This design was run with a modified .lib file in place of the original IHP SG13G2 PDK's. Gate delays, capacitances and power were changed (see the excerpt below), so these are not the results of the original IHP SG13G2. The PDK's .lef, .gds and wire RC files are unchanged.

<file path="src/rtl/axi_define.svh">
// Shared AXI field widths for the read-path blocks.
// ARID_S is wider than ARID_M so the owning master's index can be prepended to the ID.
`ifndef AXI_DEFINE_SVH
`define AXI_DEFINE_SVH

`define AXI_ID_BITS    4
`define AXI_IDS_BITS   8
`define AXI_ADDR_BITS  32
`define AXI_DATA_BITS  32
`define AXI_LEN_BITS   8
`define AXI_SIZE_BITS  3
`define AXI_BURST_BITS 2
`define AXI_RESP_BITS  2

`endif

</file>
<file path="src/rtl/axi_arb_pkg.sv">
// Shared types for the AXI read arbiter: FSM state encoding and the master index type.
package axi_arb_pkg;

  typedef enum logic [1:0] {
    S_IDLE = 2'd0,
    S_ADDR = 2'd1,
    S_DATA = 2'd2
  } arb_state_e;

  localparam int ARB_MIDX_BITS = 2;
  typedef logic [ARB_MIDX_BITS-1:0] midx_t;

endpackage

</file>
<file path="src/rtl/arb_pick.sv">
// Combinational winner select over the per-master request vector.
// ARB_RR_EN: round-robin search starting at ptr; otherwise fixed priority, lowest index wins.
module arb_pick #(
  parameter int NUM_M     = 2,
  parameter int MIDX_BITS = 2
) (
`ifdef ARB_RR_EN
  input  logic [MIDX_BITS-1:0] ptr,
`endif
  input  logic [NUM_M-1:0]     req,
  output logic                 any,
  output logic [MIDX_BITS-1:0] winner
);

`ifdef ARB_RR_EN
  int cand;

  // Walk from the farthest candidate back to ptr so the first hit after ptr is written last.
  always_comb begin
    any    = |req;
    winner = '0;
    cand   = 0;
    for (int i = NUM_M - 1; i >= 0; i--) begin
      cand = int'(ptr) + i;
      if (cand >= NUM_M) cand = cand - NUM_M;
      for (int j = 0; j < NUM_M; j++) begin
        if (j == cand && req[j]) winner = MIDX_BITS'(j);
      end
    end
  end
`else
  always_comb begin
    any    = |req;
    winner = '0;
    for (int i = NUM_M - 1; i >= 0; i--) begin
      if (req[i]) winner = MIDX_BITS'(i);
    end
  end
`endif

endmodule

</file>
<file path="src/rtl/axi_read_arbiter.sv">
// N-master to 1-slave AXI read arbiter, one transaction in flight; grant held until RLAST.
// Optional macro ARB_RR_EN selects round-robin arbitration (default: fixed priority).
`include "axi_define.svh"

module axi_read_arbiter
  import axi_arb_pkg::*;
#(
  parameter int NUM_M     = 2,
  parameter int MIDX_BITS = 2
) (
  input  logic                                  clk,
  input  logic                                  rst,
  input  logic [NUM_M*`AXI_ID_BITS-1:0]         ARID_M,
  input  logic [NUM_M*`AXI_ADDR_BITS-1:0]       ARADDR_M,
  input  logic [NUM_M*`AXI_LEN_BITS-1:0]        ARLEN_M,
  input  logic [NUM_M*`AXI_SIZE_BITS-1:0]       ARSIZE_M,
  input  logic [NUM_M*`AXI_BURST_BITS-1:0]      ARBURST_M,
  input  logic [NUM_M-1:0]                      ARVALID_M,
  output logic [NUM_M-1:0]                      ARREADY_M,
  output logic [NUM_M*`AXI_ID_BITS-1:0]         RID_M,
  output logic [NUM_M*`AXI_DATA_BITS-1:0]       RDATA_M,
  output logic [NUM_M*`AXI_RESP_BITS-1:0]       RRESP_M,
  output logic [NUM_M-1:0]                      RLAST_M,
  output logic [NUM_M-1:0]                      RVALID_M,
  input  logic [NUM_M-1:0]                      RREADY_M,
  output logic [`AXI_IDS_BITS-1:0]              ARID_S,
  output logic [`AXI_ADDR_BITS-1:0]             ARADDR_S,
  output logic [`AXI_LEN_BITS-1:0]              ARLEN_S,
  output logic [`AXI_SIZE_BITS-1:0]             ARSIZE_S,
  output logic [`AXI_BURST_BITS-1:0]            ARBURST_S,
  output logic                                  ARVALID_S,
  input  logic                                  ARREADY_S,
  input  logic [`AXI_IDS_BITS-1:0]              RID_S,
  input  logic [`AXI_DATA_BITS-1:0]             RDATA_S,
  input  logic [`AXI_RESP_BITS-1:0]             RRESP_S,
  input  logic                                  RLAST_S,
  input  logic                                  RVALID_S,
  output logic                                  RREADY_S,
  output logic [MIDX_BITS-1:0]                  grant_idx,
  output logic                                  busy
);

  localparam int IDW  = `AXI_ID_BITS;
  localparam int IDSW = `AXI_IDS_BITS;
  localparam int AW   = `AXI_ADDR_BITS;
  localparam int LW   = `AXI_LEN_BITS;
  localparam int SW   = `AXI_SIZE_BITS;
  localparam int BW   = `AXI_BURST_BITS;

  arb_state_e state_q, state_d;
  logic [MIDX_BITS-1:0] grant_q;
  logic [IDW-1:0]       id_q;
  logic [AW-1:0]        addr_q;
  logic [LW-1:0]        len_q;
  logic [SW-1:0]        size_q;
  logic [BW-1:0]        burst_q;

  logic                 pick_any;
  logic [MIDX_BITS-1:0] pick_idx;
  logic [IDW-1:0]       win_id;
  logic [AW-1:0]        win_addr;
  logic [LW-1:0]        win_len;
  logic [SW-1:0]        win_size;
  logic [BW-1:0]        win_burst;
  logic [IDSW-IDW-1:0]  grant_ext;

`ifdef ARB_RR_EN
  logic [MIDX_BITS-1:0] ptr_q;
`endif

  arb_pick #(
    .NUM_M     (NUM_M),
    .MIDX_BITS (MIDX_BITS)
  ) u_pick (
`ifdef ARB_RR_EN
    .ptr    (ptr_q),
`endif
    .req    (ARVALID_M),
    .any    (pick_any),
    .winner (pick_idx)
  );

  always_comb begin
    win_id    = '0;
    win_addr  = '0;
    win_len   = '0;
    win_size  = '0;
    win_burst = '0;
    for (int m = 0; m < NUM_M; m++) begin
      if (pick_idx == MIDX_BITS'(m)) begin
        win_id    = ARID_M[m*IDW +: IDW];
        win_addr  = ARADDR_M[m*AW +: AW];
        win_len   = ARLEN_M[m*LW +: LW];
        win_size  = ARSIZE_M[m*SW +: SW];
        win_burst = ARBURST_M[m*BW +: BW];
      end
    end
  end

  // Channel steering toward the owner; non-owners see idle handshakes.
  always_comb begin
    ARREADY_M = '0;
    RVALID_M  = '0;
    RREADY_S  = 1'b0;
    for (int m = 0; m < NUM_M; m++) begin
      if (grant_q == MIDX_BITS'(m)) begin
        if (state_q == S_ADDR) ARREADY_M[m] = ARREADY_S;
        if (state_q == S_DATA) begin
          RVALID_M[m] = RVALID_S;
          RREADY_S    = RREADY_M[m];
        end
      end
    end
  end

  always_comb begin
    state_d = state_q;
    unique case (state_q)
      S_IDLE:  if (pick_any) state_d = S_ADDR;
      S_ADDR:  if (ARREADY_S) state_d = S_DATA;
      S_DATA:  if (RVALID_S && RREADY_S && RLAST_S) state_d = S_IDLE;
      default: state_d = S_IDLE;
    endcase
  end

  always_ff @(posedge clk) begin
    if (rst) begin
      state_q <= S_IDLE;
      grant_q <= '0;
      id_q    <= '0;
      addr_q  <= '0;
      len_q   <= '0;
      size_q  <= '0;
      burst_q <= '0;
`ifdef ARB_RR_EN
      ptr_q   <= '0;
`endif
    end else begin
      state_q <= state_d;
      if (state_q == S_IDLE && pick_any) begin
        grant_q <= pick_idx;
        id_q    <= win_id;
        addr_q  <= win_addr;
        len_q   <= win_len;
        size_q  <= win_size;
        burst_q <= win_burst;
`ifdef ARB_RR_EN
        if (int'(pick_idx) == NUM_M - 1) ptr_q <= '0;
        else                             ptr_q <= pick_idx + 1'b1;
`endif
      end
    end
  end

  assign grant_ext = (IDSW-IDW)'(grant_q);
  assign ARVALID_S = (state_q == S_ADDR);
  assign ARID_S    = {grant_ext, id_q};
  assign ARADDR_S  = addr_q;
  assign ARLEN_S   = len_q;
  assign ARSIZE_S  = size_q;
  assign ARBURST_S = burst_q;

  assign RID_M     = {NUM_M{RID_S[IDW-1:0]}};
  assign RDATA_M   = {NUM_M{RDATA_S}};
  assign RRESP_M   = {NUM_M{RRESP_S}};
  assign RLAST_M   = {NUM_M{RLAST_S}};

  assign grant_idx = grant_q;
  assign busy      = (state_q != S_IDLE);

  // Slaves echo ARID, so the routing tag on returning beats must name the current owner.
  always_ff @(posedge clk) begin
    if (!rst && state_q == S_DATA && RVALID_S) begin
      assert (RID_S[IDSW-1:IDW] == grant_ext);
    end
  end

endmodule
</file>
<file path="config.mk">
export PLATFORM = ihp-sg13g2
export DESIGN_NAME = axi_read_arbiter
export DESIGN_NICKNAME = d
export VERILOG_FILES = /design/src/rtl/axi_arb_pkg.sv /design/src/rtl/arb_pick.sv /design/src/rtl/axi_read_arbiter.sv
export VERILOG_INCLUDE_DIRS = /design/src /design/src/rtl
export SDC_FILE = /design/constraint.sdc
export NUM_CORES = 1
export LEC_CHECK = 0
export BUFFER_PORTS_ARGS = -buffer_cell sg13g2_buf_2
export CORE_MARGIN = 24
export CORE_UTILIZATION = 39
export DETAILED_ROUTE_END_ITERATION = 12
export LIB_FILES = /design/modified/sg13g2_stdcell_typ_1p20V_25C.lib
export PLACE_DENSITY_LB_ADDON = 0.08
export SLEW_MARGIN = 40
export SYNTH_ARGS = -nofsm -noshare
export SYNTH_HDL_FRONTEND = slang
export SYNTH_SLANG_ARGS = --single-unit
export TNS_END_PERCENT = 5
</file>
<file path="constraint.sdc">
create_clock -name clk -period 1 [get_ports clk]
set_clock_uncertainty 0.2 [all_clocks]
set_input_delay 0.05 -clock clk [delete_from_list [all_inputs] [get_ports clk]]
set_output_delay 0.05 -clock clk [all_outputs]
set_load 0.005 [all_outputs]
</file>
<file path="ihp-sg13g2_excerpts/config.mk">
# Some lines of ihp-sg13g2/config.mk
# A value set with ?= is a default, which the design's own settings replace.
export DONT_USE_CELLS += \
sg13g2_lgcp_1 \
sg13g2_sighold \
sg13g2_slgcp_1 \
sg13g2_dfrbp_2
export IO_PLACER_V ?= Metal2
export IO_PLACER_H ?= Metal3
export CORE_MARGIN ?= 17.5
export PLACE_DENSITY ?= 0.65
export MIN_ROUTING_LAYER    ?= Metal2
export MAX_ROUTING_LAYER    ?= Metal5
</file>
<file path="ihp-sg13g2_excerpts/tech.lef">
# Some lines of ihp-sg13g2/lef/sg13g2_tech.lef
LAYER Metal1
  TYPE ROUTING ;
  DIRECTION HORIZONTAL ;
  PITCH 0.42 ;
  WIDTH 0.16 ;
END Metal1
LAYER Metal2
  TYPE ROUTING ;
  DIRECTION VERTICAL ;
  PITCH 0.48 ;
  WIDTH 0.20 ;
END Metal2
LAYER Metal3
  TYPE ROUTING ;
  DIRECTION HORIZONTAL ;
  PITCH 0.42 ;
  WIDTH 0.20 ;
END Metal3
LAYER Metal4
  TYPE ROUTING ;
  DIRECTION VERTICAL ;
  PITCH 0.48 ;
  WIDTH 0.20 ;
END Metal4
LAYER Metal5
  TYPE ROUTING ;
  DIRECTION HORIZONTAL ;
  PITCH 0.42 ;
  WIDTH 0.20 ;
END Metal5
# Some lines of ihp-sg13g2/lef/sg13g2_stdcell.lef
SITE CoreSite
  CLASS CORE ;
  SIZE 0.48 BY 3.78 ;
END CoreSite
</file>
<file path="ihp-sg13g2_excerpts/setRC.tcl">
# Some lines of ihp-sg13g2/setRC.tcl
# kohm/um and pF/um, for estimates until the routed wires are extracted.
set_layer_rc -layer Metal2 -resistance 2.53519E-03 -capacitance 1.69121E-04
set_layer_rc -layer Metal3 -resistance 1.54329E-03 -capacitance 1.82832E-04
set_layer_rc -layer Metal4 -resistance 6.31424E-04 -capacitance 1.66454E-04
set_layer_rc -layer Metal5 -resistance 6.84051E-04 -capacitance 8.57431E-05
set_wire_rc -signal -resistance 2.07259E-03 -capacitance 1.73072E-04
set_wire_rc -clock -resistance 2.48603E-03 -capacitance 1.44812E-04
</file>
<file path="ihp-sg13g2_excerpts/modified/cells.lib">
/* modified .lib: these are not the original PDK's values */
/* An excerpt, not the whole library; the values are the modified ones that the flow read. Cells:
   for some kinds of gate, the type with the most instances after synthesis of run 1. Some cells of
   the worst setup path after layout of run 1 are included. Delay tables are given for some arcs of
   that path, cut to the rows and columns near its slews and loads. Where several tables fit an
   arc's edges, the slowest sets its delay; tables that set no delay on this path are left out. The
   other tables are samples, cut to their first index points. Other cells, attributes and tables are
   omitted. */
/* /design/modified/sg13g2_stdcell_typ_1p20V_25C.lib (modified) */
library (sg13g2_stdcell_typ_1p20V_25C) {
  delay_model : table_lookup;
  capacitive_load_unit (1,pf);
  leakage_power_unit : "1pW";
  time_unit : "1ns";
  voltage_unit : "1V";
  nom_voltage : 1.2;
  power_lut_template (POWER_7x7ds1) {
    variable_1 : input_transition_time;
    variable_2 : total_output_net_capacitance;
  }
  lu_table_template (TIMING_DELAY_7x7ds1) {
    variable_1 : input_net_transition;
    variable_2 : total_output_net_capacitance;
  }
  power_lut_template (passive_POWER_7x1ds1) {
    variable_1 : input_transition_time;
  }
  cell (sg13g2_a21oi_2) {
    area : 14.5152;
    cell_leakage_power : 141.947;
    pin (Y) {
      direction : "output";
      function : "!((A1*A2)+B1)";
      internal_power () {
        related_pin : "B1";
        rise_power (POWER_7x7ds1) {
          index_1 ("0.0186, 0.0966");
          index_2 ("0.001, 0.0468, 0.078");
          values ( \
            "0.00478971, 0.0058916, 0.00580179", \
            "0.0047749, 0.00541499, 0.00535791" \
          );
        }
      }
    }
    pin (A1) {
      direction : "input";
      capacitance : 0.00494108;
    }
    pin (A2) {
      direction : "input";
      capacitance : 0.00516824;
    }
    pin (B1) {
      direction : "input";
      capacitance : 0.00479409;
    }
  }
  cell (sg13g2_a221oi_1) {
    area : 14.5152;
    pin (Y) {
      direction : "output";
      function : "!((A1*A2)+(B1*B2)+C1)";
      timing () {
        related_pin : "A1";
        timing_sense : negative_unate;
        timing_type : combinational;
        when : "(A2 * B1 * !B2 * !C1)";
        cell_rise (TIMING_DELAY_7x7ds1) {
          index_1 ("0.0186, 0.0966");
          index_2 ("0.001, 0.0234, 0.039");
          values ( \
            "0.11213, 0.322718, 0.467167", \
            "0.141894, 0.35469, 0.499499" \
          );
        }
      }
    }
    pin (A1) {
      direction : "input";
      capacitance : 0.00252157;
    }
    pin (A2) {
      direction : "input";
      capacitance : 0.0025521;
    }
    pin (B1) {
      direction : "input";
      capacitance : 0.00248585;
    }
    pin (B2) {
      direction : "input";
      capacitance : 0.0025675;
    }
    pin (C1) {
      direction : "input";
      capacitance : 0.00242752;
    }
  }
  cell (sg13g2_and3_1) {
    area : 12.7008;
    cell_leakage_power : 126.129;
    pin (X) {
      direction : "output";
      function : "(A*B*C)";
      timing () {
        related_pin : "A";
        timing_sense : positive_unate;
        timing_type : combinational;
        cell_rise (TIMING_DELAY_7x7ds1) {
          index_1 ("0.0186, 0.0966");
          index_2 ("0.001, 0.0234, 0.039");
          values ( \
            "0.113275, 0.20854, 0.263933", \
            "0.153342, 0.249251, 0.305007" \
          );
        }
      }
    }
    pin (A) {
      direction : "input";
      capacitance : 0.00172429;
    }
    pin (B) {
      direction : "input";
      capacitance : 0.0017098;
    }
    pin (C) {
      direction : "input";
      capacitance : 0.00171529;
    }
  }
  cell (sg13g2_buf_1) {
    area : 7.2576;
    cell_leakage_power : 130.174;
    pin (X) {
      direction : "output";
      function : "A";
      internal_power () {
        related_pin : "A";
        rise_power (POWER_7x7ds1) {
          index_1 ("0.0186, 0.0966, 0.174");
          index_2 ("0.001, 0.0234, 0.039");
          values ( \
            "0.00702874, 0.00753304, 0.00752008", \
            "0.00669495, 0.00710831, 0.00720277", \
            "0.00674168, 0.00704491, 0.00705551" \
          );
        }
      }
    }
    pin (A) {
      direction : "input";
      capacitance : 0.00226339;
    }
  }
  cell (sg13g2_buf_8) {
    area : 23.5872;
    pin (X) {
      direction : "output";
      function : "A";
      timing () {
        related_pin : "A";
        timing_sense : positive_unate;
        timing_type : combinational;
        cell_fall (TIMING_DELAY_7x7ds1) {
          index_1 ("0.0186, 0.0966");
          index_2 ("0.001, 0.1872");
          values ( \
            "0.047911, 0.0977238", \
            "0.0761505, 0.126883" \
          );
        }
      }
    }
    pin (A) {
      direction : "input";
      capacitance : 0.00856578;
    }
  }
  cell (sg13g2_dfrbpq_1) {
    area : 48.9888;
    cell_leakage_power : 546.252;
    pin (Q) {
      direction : "output";
      function : "IQ";
    }
    pin (CLK) {
      direction : "input";
      capacitance : 0.00202187;
      internal_power () {
        rise_power (passive_POWER_7x1ds1) {
          index_1 ("0.0186, 0.0966, 0.174");
          values ( \
            "0.0165702, 0.0159907, 0.0160303" \
          );
        }
      }
    }
    pin (D) {
      direction : "input";
      capacitance : 0.00103632;
    }
    pin (RESET_B) {
      direction : "input";
      capacitance : 0.00371326;
    }
    ff (IQ,IQN) {
      clear : "RESET_B'";
      clocked_on : "CLK";
      next_state : "D";
    }
  }
  cell (sg13g2_dfrbpq_2) {
    area : 50.8032;
    pin (Q) {
      direction : "output";
      function : "IQ";
      timing () {
        related_pin : "CLK";
        timing_sense : non_unate;
        timing_type : rising_edge;
        cell_fall (TIMING_DELAY_7x7ds1) {
          index_1 ("0.0186, 0.0966");
          index_2 ("0.001, 0.0468");
          values ( \
            "0.203491, 0.279586", \
            "0.249335, 0.325342" \
          );
        }
      }
    }
    pin (CLK) {
      direction : "input";
      capacitance : 0.00202871;
    }
    pin (D) {
      direction : "input";
      capacitance : 0.00103899;
    }
    pin (RESET_B) {
      direction : "input";
      capacitance : 0.00374543;
    }
    ff (IQ,IQN) {
      clear : "RESET_B'";
      clocked_on : "CLK";
      next_state : "D";
    }
  }
  cell (sg13g2_inv_1) {
    area : 5.4432;
    cell_leakage_power : 64.2633;
    pin (Y) {
      direction : "output";
      function : "!(A)";
      timing () {
        related_pin : "A";
        timing_sense : negative_unate;
        timing_type : combinational;
        cell_rise (TIMING_DELAY_7x7ds1) {
          index_1 ("0.0186, 0.0966");
          index_2 ("0.001, 0.0234, 0.039");
          values ( \
            "0.0226212, 0.0933866, 0.140951", \
            "0.0438167, 0.140117, 0.189576" \
          );
        }
      }
    }
    pin (A) {
      direction : "input";
      capacitance : 0.00263805;
    }
  }
  cell (sg13g2_mux2_1) {
    area : 18.144;
    cell_leakage_power : 251.266;
    pin (X) {
      direction : "output";
      function : "(!S*A0)+(S*A1)";
      timing () {
        related_pin : "A0";
        timing_sense : positive_unate;
        timing_type : combinational;
        cell_rise (TIMING_DELAY_7x7ds1) {
          index_1 ("0.0186, 0.0966, 0.174");
          index_2 ("0.001, 0.0234, 0.039");
          values ( \
            "0.074652, 0.141382, 0.183326", \
            "0.108209, 0.175254, 0.217289", \
            "0.131045, 0.198933, 0.241104" \
          );
        }
      }
    }
    pin (A0) {
      direction : "input";
      capacitance : 0.00214102;
    }
    pin (A1) {
      direction : "input";
      capacitance : 0.00222115;
    }
    pin (S) {
      direction : "input";
      capacitance : 0.00388874;
    }
  }
  cell (sg13g2_nand2_1) {
    area : 7.2576;
    cell_leakage_power : 52.8096;
    pin (Y) {
      direction : "output";
      function : "!(A*B)";
      timing () {
        related_pin : "A";
        timing_sense : negative_unate;
        timing_type : combinational;
        cell_rise (TIMING_DELAY_7x7ds1) {
          index_1 ("0.0186, 0.0966");
          index_2 ("0.001, 0.0234, 0.039");
          values ( \
            "0.0184016, 0.0703568, 0.105378", \
            "0.0354015, 0.104906, 0.141176" \
          );
        }
      }
    }
    pin (A) {
      direction : "input";
      capacitance : 0.00210673;
    }
    pin (B) {
      direction : "input";
      capacitance : 0.00217403;
    }
  }
  cell (sg13g2_nor2_1) {
    area : 7.2576;
    cell_leakage_power : 96.1913;
    pin (Y) {
      direction : "output";
      function : "!(A+B)";
    }
    pin (A) {
      direction : "input";
      capacitance : 0.00255417;
    }
    pin (B) {
      direction : "input";
      capacitance : 0.00245201;
    }
  }
  cell (sg13g2_nor2_2) {
    area : 10.8864;
    pin (Y) {
      direction : "output";
      function : "!(A+B)";
      timing () {
        related_pin : "A";
        timing_sense : negative_unate;
        timing_type : combinational;
        cell_rise (TIMING_DELAY_7x7ds1) {
          index_1 ("0.0186, 0.0966");
          index_2 ("0.001, 0.0234, 0.039");
          values ( \
            "0.0330915, 0.0892105, 0.12731", \
            "0.0526916, 0.114994, 0.153763" \
          );
        }
      }
    }
    pin (A) {
      direction : "input";
      capacitance : 0.00487479;
    }
    pin (B) {
      direction : "input";
      capacitance : 0.00470763;
    }
  }
  cell (sg13g2_o21ai_1) {
    area : 9.072;
    cell_leakage_power : 151.968;
    pin (Y) {
      direction : "output";
      function : "!((A1+A2)*B1)";
      timing () {
        related_pin : "B1";
        timing_sense : negative_unate;
        timing_type : combinational;
        when : "(!A1 * A2)";
        cell_fall (TIMING_DELAY_7x7ds1) {
          index_1 ("0.0186, 0.0966");
          index_2 ("0.001, 0.0234, 0.039");
          values ( \
            "0.0323645, 0.132946, 0.201066", \
            "0.0543978, 0.174799, 0.243944" \
          );
        }
      }
    }
    pin (A1) {
      direction : "input";
      capacitance : 0.00316926;
    }
    pin (A2) {
      direction : "input";
      capacitance : 0.00314016;
    }
    pin (B1) {
      direction : "input";
      capacitance : 0.00301705;
    }
  }
  cell (sg13g2_tiehi) {
    area : 7.2576;
    cell_leakage_power : 43.5496;
    pin (L_HI) {
      direction : "output";
      function : "1";
    }
  }
}
</file>
Results with the modified .lib:
# Word level (Yosys, flattened, before mapping)
# Cells that the tools add are included.
# Widths: inputs -> output; s select.
[totals]
in_bits = 149
mem_count = 0
latch_bits = 0
reg_bits = 53
mem_bits_ro = 0
mem_bits_rw = 0
[op_classes]
n_lt_le_gt_ge = 0
div_mod_pow = 0
mux = 26
n_bitwise = 0
eq_ne = 7
n_reduce_logical = 9
mul = 0
n_shift = 0
add_sub_neg = 0
[ops]
columns = ["cell", "count"]
rows = [
  ["$mux 32", 2],
  ["$mux 8", 2],
  ["$mux 1", 12],
  ["$mux 2", 5],
  ["$mux 4", 2],
  ["$eq 2x1->1 const B", 3],
  ["$logic_not 2->1", 3],
  ["$mux 3", 2],
  ["$pmux 2 s3", 1],
  ["$ne 2x1->1 const B", 2],
  ["$logic_and 1x1->1", 3],
  ["$reduce_and 3->1", 1],
  ["$eq 2x2->1 const B", 1],
  ["$ne 2x2->1 const B", 1],
  ["$reduce_bool 2->1", 1],
  ["$reduce_or 2->1", 1],
]

# Logic depth before layout (Yosys ltp)
# Gate-level depths: netlist of run 1.
[logic_depth]
depth_word = 9
depth_mapped = 6
mapped_depth_nobuf = 4

# Modules after synthesis
# Synthesis of run 1 repeated with hierarchy kept, for this count alone.
[hier_totals]
hier_cells = 395
area_unflattened_um2 = 5911.3
[modules_own_cells]
columns = ["mod", "instances", "seq_area_each_um2", "area_per_inst_um2", "cells_per_inst"]
rows = [
  ["axi_read_arbiter", 1, 2596.4, 5878.7, 391],
  ["arb_pick", 1, 0.0, 32.7, 4],
]

# Worst setup path before layout of run 1
# OpenSTA, ideal clock, no wires.
[synth_path]
path_type = "register to register"
startpoint = "register state_q[1]"
endpoint = "register addr_q[0] (netlist: ARADDR_S[0])"
period_less_slack_ns = 0.996
path_stages_with_launch = 6
arrival_time_ns = 0.628
path_slack_ns = 0.004
required_time_ns = 0.632
path_cell_list = "dfrbpq_1 -> nor2_2 -> o21ai_1 -> buf_8 -> buf_4 -> a221oi_1"
[synth_between]
elab_chain_cells = 2
[synth_rtl]
columns = ["element", "line_no", "source"]
rows = [
  ["start, declared", "axi_read_arbiter.sv:50", "arb_state_e state_q, state_d;"],
  ["start signal, assigned", "axi_read_arbiter.sv:139", "state_q <= state_d;"],
  ["$logic_not 2->1", "axi_read_arbiter.sv:140", "if (state_q == S_IDLE && pick_any) begin"],
  ["$logic_and 1x1->1", "axi_read_arbiter.sv:140", ""],
  ["end signal, assigned", "axi_read_arbiter.sv:143", "addr_q <= win_addr;"],
  ["end, declared", "axi_read_arbiter.sv:53", "logic [AW-1:0] addr_q;"],
]
# Every way passes these cells.
# A chain may end at the register's enable or synchronous reset.

# Worst setup path in the final report of run 1
[layout_path]
startpoint = "register state_q[1]"
endpoint = "register addr_q[3] (netlist: ARADDR_S[3])"
# The elaborated chain is that of the path after synthesis.

# The excerpt's cells in the synthesized netlist of run 1
[synth_cell_usage]
columns = ["cell", "count", "area_um2"]
rows = [
  ["buf_1", 86, 624.2],
  ["dfrbpq_1", 52, 2547.4],
  ["nand2_1", 51, 370.1],
  ["inv_1", 49, 266.7],
  ["a21oi_2", 48, 696.7],
  ["a221oi_1", 48, 696.7],
  ["buf_8", 4, 94.3],
  ["nor2_1", 4, 29.0],
  ["mux2_1", 2, 36.3],
  ["and3_1", 2, 25.4],
  ["nor2_2", 1, 10.9],
  ["o21ai_1", 1, 9.1],
  ["tiehi", 1, 7.3],
  ["types not in the excerpt (12)", 34, 667.7],
  ["all cells", 383, 6081.8],
]

# Slew, load and delay along the final worst setup path of run 1
# Loads are pin plus wire capacitance. Wire resistance can move a delay away from a plain table lookup.
[layout_path_start]
path_type = "register to register"
launch_clk_at_ns = 0.1698
[layout_arcs]
columns = ["cell", "arc", "edges", "wire_delay_in_ns", "in_slew_ns", "load_pF", "arc_delay_ns", "out_arrival_ns"]
rows = [
  ["dfrbpq_2", "CLK -> Q", "rise -> fall", 0.0000, 0.0347, 0.0083, 0.2250, 0.3949],
  ["nor2_2", "A -> Y", "fall -> rise", 0.0000, 0.0328, 0.0081, 0.0548, 0.4497],
  ["o21ai_1", "B1 -> Y", "rise -> fall", 0.0001, 0.0434, 0.0127, 0.0949, 0.5447],
  ["buf_1", "A -> X", "fall -> fall", 0.0001, 0.0947, 0.0096, 0.0808, 0.6256],
  ["buf_8", "A -> X", "fall -> fall", 0.0001, 0.0304, 0.0572, 0.0667, 0.6924],
  ["buf_8", "A -> X", "fall -> fall", 0.0004, 0.0274, 0.0377, 0.0608, 0.7536],
  ["a221oi_1", "A1 -> Y", "fall -> rise", 0.0005, 0.0220, 0.0060, 0.1602, 0.9144],
]
[layout_path_end]
arrival_time_ns = 0.9145
required_time_ns = 0.7844
path_slack_ns = -0.1301

Results with the modified .lib:
==> results of run 1 <==
==> layer usage <==
| metal | global-route usage | vias to the layer above | wire [um] |
|---|---|---|---|
| Metal5 | 0 | - | 0 |
| Metal4 | 0.0002922 | 0 | 326 |
| Metal3 | 0.1336 | 56 | 8733 |
| Metal2 | 0.2126 | 1678 | 11210 |
| Metal1 | - | 1860 | - |
==> power by group through the flow <==
stage	clock network (mW)	logic [mW]	registers [mW]
floorplan	0	0.730	4.78
global placement	0	1.14	4.78
detailed placement	0	1.15	4.78
CTS	0.920	1.63	4.74
global route	0.984	1.90	4.76
finish	0.876	1.76	4.75
==> registers in the layout, summed over array words and instances (netlist names) <==
signal / cells
ARSIZE_S: 3
ARADDR_S: 32
state_q: 2
id_q: 4
grant_idx: 1
ARBURST_S: 2
ARLEN_S: 8
==> layout by cell type (no fill, tap or decap), drive strengths merged <==
master	instances
buf	248
dlygate4sd3	141
tiehi	52
dfrbpq	52
nand2	51
a21oi	50
inv	49
a221oi	48
nor2	5
tielo	4
nor2b	4
mux2	2
and3	2
nand2b	2
and2	1
o21ai	1
nor3	1
a22oi	1
nand3	1
==> path summary, 6_finish.rpt <==
path / startpoint / end / slack [ns] / depth (start not counted)
worst max-delay path: state_q[1] / ARADDR_S[3] / -0.13 / 6
worst min-delay path: ARVALID_M[0] / ARLEN_S[6] / 0.01 / 6
worst max register to register: state_q[1] / ARADDR_S[3] / -0.13 / 6
worst min register to register: ARADDR_S[4] / ARADDR_S[4] / 0.13 / 2
==> stage by stage <==
stage / power, mW / instance area [um^2] / cells / hold slack [ns]
6_report: 7.390 / 10170 / 715 / 0.01011
5_1_grt: 7.652 / 10170 / 715 / 0.01758
4_1_cts: 7.294 / 9676 / 690 / -0.1286
3_5_place_dp: 5.938 / 7450 / 557 / -0.09997
3_3_place_gp: 5.924 / 7443 / 556 / -0.09997
2_1_floorplan: 5.511 / 6474 / 437 / -0.05937
==> worst max-delay path, stage by stage, from the launching register on <==
cell and delay [ns]:
dfrbpq_2 0.23, nor2_2 0.05, o21ai_1 0.09, buf_1 0.08, buf_8 0.07, buf_8 0.06
a221oi_1 0.16
==> area by class of cell <==
| class | instances | share of cell area |
|---|---|---|
| clock buffer | 13 | 0.01569 |
| inverter | 49 | 0.02622 |
| multi-input combinational | 169 | 0.1983 |
| sequential | 52 | 0.2508 |
| tie | 56 | 0.03995 |
| timing repair buffer | 376 | 0.4691 |
==> timing repair <==
item | CTS | global route
endpoints found under the setup margin | 56 | 58
setup buffers | 4 | 0
gates resized for setup | 21 | 12
hold endpoints to repair | 127 | 24
hold buffers | 116 | 25
pin swaps | 39 | 30
==> cells by family (layout without fill, tap and decap cells) <==
family	after synthesis	after routing	synth area share
buffers and inverters	160	438	0.2518
AOI/OAI and AO/OA	100	100	0.2354
and+or+nand+nor	67	67	0.08562
DFF	52	52	0.4189
other	2	56	0.002387
muxes	2	2	0.005967
==> summary.txt, run 1 <==
CTS max path bufs = 2
YS warnings = 1
setup_tns = -4.695 ns
WP data arrival = 0.91 ns
static leakage power = 368.1 nW
# fillers = 704
initial antenna violation count = 0
Flop pwr share = 0.643
core area = 0.01510 mm^2
Syn-to-layout area delta = 67.27%
Startpoint Class = flip-flop
HP Class = in -> reg
port bufs = 166
crit path max fanout = 8
register area share after synthesis = 0.4189
Sequential Area = 0.002551 mm^2
Final Cycle Share = 1.130
# Taps = 0
setup violators final = 54
TritonCTS clock tree = done
count leader, synth = buf_1
drt pass-1 iters = 4
gr ovfl total = 0
Detail Route Antenna Nets = 0
Die X = 172.9 um
Yosys cell types = 25
Starting Density = 0.4029
top post-synthesis cells by area = dfrbpq_1, a21oi_2, a221oi_1, buf_1, nand2_1
pin count of the biggest net entering global routing = 9
Sw Ratio = 0.1450
Util after Layout = 0.6739
initial drt markers = 219
vias in the first global route = 3686
area fraction of the dominant cell type after synthesis = 0.4189
Worst-Margin Slew = 0.1665 ns
status = complete, but fails checks
largest area contributor in the netlist = dfrbpq_1
Clock Latency Late Sink = 0.17 ns
Die Y = 172.9 um
MaxCap Viol Count = 0
Crit Path Class = reg -> reg
final worst path period need = 1.130 ns
TritonCTS Buffers = 9
VDD IR max = 0.01530 V
failing checks = negative setup slack
synth cell count leaders = buf_1, dfrbpq_1, nand2_1
dpl ws = -0.2276 ns
FF+latch count, synth = 52
Post-Route WL = 20.27 mm
DRC = 0
crit path capture type = flip-flop
placed wire-length estimate = 13.05 mm
max-fanout violation count = 0
num ports = 289
first-pass GRT wire length = 28.27 mm
P_int = 6.317 mW
Synth Area per Inst = 15.88 um^2
detailed-route via count = 3594
Total Die Area = 0.02989 mm^2
Comb power frac = 0.239
fin nets = 862
gpl congestion = 0.5638
Clock transition at path regs = 0.03 ns
TritonCTS Sinks = 52
worst relative slew slack = 0.9336
via/cell ratio = 5.027
CTS root buf = buf_4
area of the multi-input gates = 0.002018 mm^2
Fin. Hold Viols = 0
commonest register cell after synthesis = dfrbpq_1
Mapped Cells = 383
setup ws final = -0.1301 ns
FMAX = 0.8849 GHz
per-cell routed wire length = 28.35 um
sw power = 1.072 mW
clock share of power = 0.118
GRT Resource Usage Total = 0.08449
power density over the cells = 726.4 mW/mm^2
H-Tree Depth = 3
Final Slew Violations = 0
synthesized area = 0.006082 mm^2
RSZ-0062 raised after global routing = yes
worst endpoint required time = 0.78 ns
FP Rows = 32
antenna diode count = 0
share of cells above drive strength 1 = 0.3776
No activity file was read; power rests on OpenSTA's default activity.
==> inputs of run 2 (changes only) <==
--- a/config.mk
+++ b/config.mk
@@ -8,7 +8,7 @@
 export LEC_CHECK = 0
 export BUFFER_PORTS_ARGS = -buffer_cell sg13g2_buf_2
 export CORE_MARGIN = 24
-export CORE_UTILIZATION = 39
+export CORE_UTILIZATION = 35
 export DETAILED_ROUTE_END_ITERATION = 12
 export LIB_FILES = /design/modified/sg13g2_stdcell_typ_1p20V_25C.lib
 export PLACE_DENSITY_LB_ADDON = 0.08
Results with the modified .lib:
==> run 2 against run 1 <==
The run ends with negative hold slack, negative setup slack unresolved. Non-clock buffer count unchanged. Critical endpoint is now ARLEN_S[3]. Critical path depth grew 1. Combinational power hardly changed. Routed wire length up 1.7%. Sequential power barely moved. Hold slack got worse by 0.050 ns. Fmax down 0.26%. Final cell count unchanged. Die area grew 8.2%.
==> summary.txt, run 2 (synthesis gave the netlist of run 1 again) <==
status = complete, but fails checks
failing checks = negative hold slack, negative setup slack
Starting Density = 0.3598
vias in the first global route = 3656
via/cell ratio = 4.959
Metal2 WL = 10.84 mm
Die X = 179.8 um
Hold Crit Depth = 5
first-pass GRT wire length = 27.54 mm
Detail Route Antenna Nets = 0
initial drt markers = 185
detailed-route via count = 3546
WP data arrival = 0.93 ns
num ports = 289
slowest CP cell = dfrbpq_2
TritonCTS Sinks = 52
fin nets = 862
core area = 0.01690 mm^2
static leakage power = 445.1 nW
initial antenna violation count = 0
Sequential Area = 0.002551 mm^2
Post-Route WL = 20.61 mm
Post-Layout Cell Count = 715
crit path max fanout = 8
pin count of the biggest net entering global routing = 9
CTS max path bufs = 2
max-fanout violation count = 0
flop2flop setup slack = -0.13 ns
Hold Startpoint = ARVALID_M[0]
Crit Path Class = reg -> reg
Worst Hold End = ARADDR_S[6]
MaxCap Viol Count = 0
setup violators final = 54
RSZ-0062 raised after global routing = yes
Tot Pwr = 7.432 mW
commonest non-fill, non-tap cell in the layout = buf_2
area of the multi-input gates = 0.002025 mm^2
Startpoint Class = flip-flop
GRT Resource Usage Total = 0.07948
TritonCTS Buffers = 9
per-cell routed wire length = 28.83 um
FMAX = 0.8826 GHz
crit path capture type = flip-flop
most frequent cells in the layout = buf_2, dlygate4sd3_1, tiehi
drt pass-1 iters = 4
placed wire-length estimate = 13.79 mm
Die Y = 179.8 um
VDD IR max = 0.01582 V
H-Tree Depth = 3
setup ws final = -0.1330 ns
FP Rows = 34
placed insts = 550
Post-DP Area = 0.007388 mm^2
Reg2Reg Depth = 7
hold slack = -0.04001 ns
worst relative slew slack = 0.9295
DR WL Metal3 = 9.459 mm
Clock transition at path regs = 0.04 ns
final worst path period need = 1.133 ns
gr ovfl total = 0
# fillers = 876
RR Endpoint = ARLEN_S[3]
CTS root buf = buf_4
CP Cell Sequence = nor2_2, o21ai_1, buf_4, buf_2, buf_8, a21oi_2, a221oi_1
Final Slew Violations = 0
Clock Latency Late Sink = 0.17 ns
worst endpoint required time = 0.80 ns
design area = 0.01028 mm^2
Crit path largest cell delay = 0.23 ns
Fin. Hold Viols = 2
Final Cycle Share = 1.133
Syn-to-layout area delta = 69.00%
port bufs = 166
HP Class = in -> reg
worst reg2reg path startpoint = state_q[0]
DRC = 0
TritonCTS clock tree = done
gpl congestion = 0.5517
Total Die Area = 0.03234 mm^2
# Taps = 0
Metal4 WL = 297 um
Worst-Margin Slew = 0.1767 ns
Worst path top cell family by delay = buffers and inverters
power density over the cells = 723.1 mW/mm^2
share of cells above drive strength 1 = 0.3874
buffers plus inverters on the worst setup path = 3
max reg flops = 32
antenna diode count = 0
## run 2: cell types whose count changed in the layout (fill, tap and decap cells not counted), moves of 2 or more
cell           previous run  this run
dlygate4sd3_1           141       143
buf_2                   177       180
buf_16                    2         4
buf_4                    10        12
buf_1                    37        29
## run 2: layout make-up
type                            instances  area share
Clock buffer                           13     0.01553
Inverter                               49     0.02595
Multi-Input combinational cell        169      0.1970
Sequential cell                        52      0.2482
Tie cell                               56     0.03954
Timing Repair Buffer                  376      0.4738
## run 2: what timing repair did
item                                    CTS  global route
gates resized for setup                  23            19
pin swaps                                22            30
endpoints found under the setup margin   57            57
setup buffers                             6             3
hold endpoints to repair                127            28
hold buffers                            115            28
## run 2: routing by layer
layer	vias up	part of all wire	track usage
Metal5	-	0.00063	0
Metal2	1629	0.53	0.1963
Metal1	1857	-	-
Metal4	2	0.014	0.0005676
Metal3	58	0.46	0.1286
## run 2: worst max path at each step
stage | start | end | slack (ns) | cells after the start
3_5_place_dp | state_q[1] | ARADDR_S[14] | -0.24 | 7
4_1_cts | state_q[1] | ARADDR_S[27] | -0.15 | 7
2_1_floorplan | state_q[1] | ARADDR_S[0] | 0.004 | 5
6_report | state_q[0] | ARLEN_S[3] | -0.13 | 7
5_1_grt | state_q[1] | ARADDR_S[12] | -0.21 | 7
3_3_place_gp | state_q[1] | ARADDR_S[7] | -0.12 | 6
## run 2: power breakdown
group          internal, mW  switching, mW
clock network         0.464          0.423
registers              4.68         0.0744
logic                  1.21          0.588
## run 2: worst reg2reg max path, stage delays in order (launching register included)
cell	delay [ns]
dfrbpq_2	0.23
nor2_2	0.04
o21ai_1	0.08
buf_4	0.13
buf_2	0.07
buf_8	0.06
a21oi_2	0.03
a221oi_1	0.13
## run 2: through the flow
| step | worst slack (ns) | utilization | TNS, ns |
|---|---|---|---|
| after global placement | -0.1198 | 0.4362 | -4.332 |
| after detailed placement | -0.2415 | 0.4371 | -6.131 |
| after CTS | -0.1534 | 0.5705 | -6.112 |
| after floorplan | 0.004000 | - | 0 |
| final | -0.1330 | 0.6081 | -4.948 |
| after global routing | -0.2146 | 0.6081 | -8.660 |
==> inputs of run 3 (changes only) <==
==> constraint.sdc (replaced) <==
create_clock -name clk -period 1 [get_ports clk]
set_clock_uncertainty 0.2 [all_clocks]
set_input_delay 0.2 -clock clk [delete_from_list [all_inputs] [get_ports clk]]
set_output_delay 0.2 -clock clk [all_outputs]
set_load 0.005 [all_outputs]
Results with the modified .lib:
==> run 3 against run 2 <==
The flow finishes with violations (negative setup slack). Routed wire length shrank 20%. Die area is the same. Global-route usage shrank 1.3 points. Sequential share of layout area grew 4.2 points. Register-to-register slack lost 0.02 ns. Fmax shrank 2.8%.
==> summary.txt, run 3 (synthesis gave the netlist of run 1 again) <==
P_int = 6.083 mW
FMAX = 0.8582 GHz
DRC = 0
antenna diode count = 0
vias in the first global route = 3296
GRT Resource Usage Total = 0.06694
Starting Density = 0.3598
hold slack = 0.01143 ns
crit path capture type = output port
power density over the cells = 806.0 mW/mm^2
TritonCTS Buffers = 9
Comb power frac = 0.205
Post-Route WL = 16.53 mm
Final Slew Violations = 0
GR peak layer = Metal2
most frequent cells in the layout = buf_2, dfrbpq_1, tiehi, nand2_1
Crit Path Class = reg -> out
TritonCTS Sinks = 52
pin count of the biggest net entering global routing = 9
setup violators final = 57
detailed-route via count = 3048
status = complete, but fails checks
Metal3 Track Usage GR = 0.1079
FP Rows = 34
initial antenna violation count = 0
Total Die Area = 0.03234 mm^2
CTS max path bufs = 2
VDD IR max = 0.009405 V
max-fanout violation count = 0
Final Cycle Share = 1.165
Metal2 WL = 8.870 mm
via/cell ratio = 4.869
Syn-to-layout area delta = 44.27%
drt pass-1 iters = 4
grt Metal4 use = 0.004399
crit path max fanout = 4
Fin. Hold Viols = 0
# Taps = 0
worst relative slew slack = 0.9423
per-cell routed wire length = 26.40 um
core area = 0.01690 mm^2
CTS root buf = buf_4
Detail Route Antenna Nets = 0
Die Y = 179.8 um
initial drt markers = 105
Util after Layout = 0.5191
H-Tree Depth = 3
commonest non-fill, non-tap cell in the layout = buf_2
setup ws final = -0.1652 ns
Flop pwr share = 0.671
Worst-Margin Slew = 0.1448 ns
Metal2 usage = 0.1619
Sw Ratio = 0.1398
gr ovfl total = 0
TritonCTS clock tree = done
WP data arrival = 0.77 ns
share of cells above drive strength 1 = 0.4521
HP Class = in -> reg
placed wire-length estimate = 13.58 mm
Startpoint Class = flip-flop
max reg flops = 32
RSZ-0062 raised after global routing = yes
sw power = 0.9889 mW
Clock transition at path regs = 0.03 ns
static leakage power = 466.7 nW
Clock Latency Late Sink = 0.17 ns
clock share of power = 0.124
final worst path period need = 1.165 ns
DR WL Metal3 = 7.386 mm
worst endpoint required time = 0.60 ns
first-pass GRT wire length = 23.41 mm
num ports = 289
Die X = 179.8 um
gpl congestion = 0.5649
port bufs = 166
fin nets = 773
Metal4 WL = 268 um
failing checks = negative setup slack
MaxCap Viol Count = 0
==> run 3: area by class of cell <==
cell class	count	area, um^2
clock buffer	13	159.7
multi-input combinational	169	2009
fill	1038	8129
inverter	49	268.5
timing repair buffer	287	3384
sequential	52	2547
tie	56	406.4
==> run 3: final timing paths <==
kind                 from           end  slack [ns]  cells after the start
min          ARADDR_M[40]   ARADDR_S[8]        0.01                      3
max reg2reg    state_q[0]  ARADDR_S[19]       -0.15                      7
max            state_q[1]   RVALID_M[1]       -0.17                      4
min reg2reg   ARADDR_S[4]   ARADDR_S[4]        0.13                      2
==> run 3: metal layers <==
layer,part of all wire,vias up
Metal5,0,-
Metal4,0.016,0
Metal3,0.45,44
Metal2,0.54,1323
Metal1,-,1681
==> run 3: critical path, cell delays in order (launching register included) <==
cell,delay (ns)
dfrbpq_1,0.22
buf_2,0.06
nor2b_2,0.10
and3_1,0.16
buf_2,0.06
==> run 3: repair_timing <==
action	CTS	global route
hold buffers	46	3
setup buffers	1	5
hold endpoints to repair	45	3
pin swaps	47	45
gates resized for setup	16	10
gates cloned	0	0
setup endpoints to repair	57	61
==> run 3: stage by stage <==
step | worst slack (ns) | TNS [ns] | area [um^2] | total power, mW | cells
global route | -0.2196 | -9.749 | 8774 | 7.348 | 626
CTS | -0.1848 | -6.611 | 8646 | 7.104 | 618
floorplan | -0.002496 | -0.09520 | 6474 | 5.511 | 437
global placement | -0.1678 | -6.139 | 7615 | 5.984 | 558
finish | -0.1652 | -5.974 | 8774 | 7.072 | 626
detailed placement | -0.1969 | -6.894 | 7615 | 6.005 | 558
==> run 3: power by group through the flow <==
stage	Clock [mW]	Combinational, mW	Sequential [mW]
5_1_grt	1.01	1.58	4.76
4_1_cts	0.930	1.43	4.74
6_report	0.874	1.45	4.75
3_5_place_dp	0	1.22	4.79
3_3_place_gp	0	1.20	4.78
2_1_floorplan	0	0.729	4.78
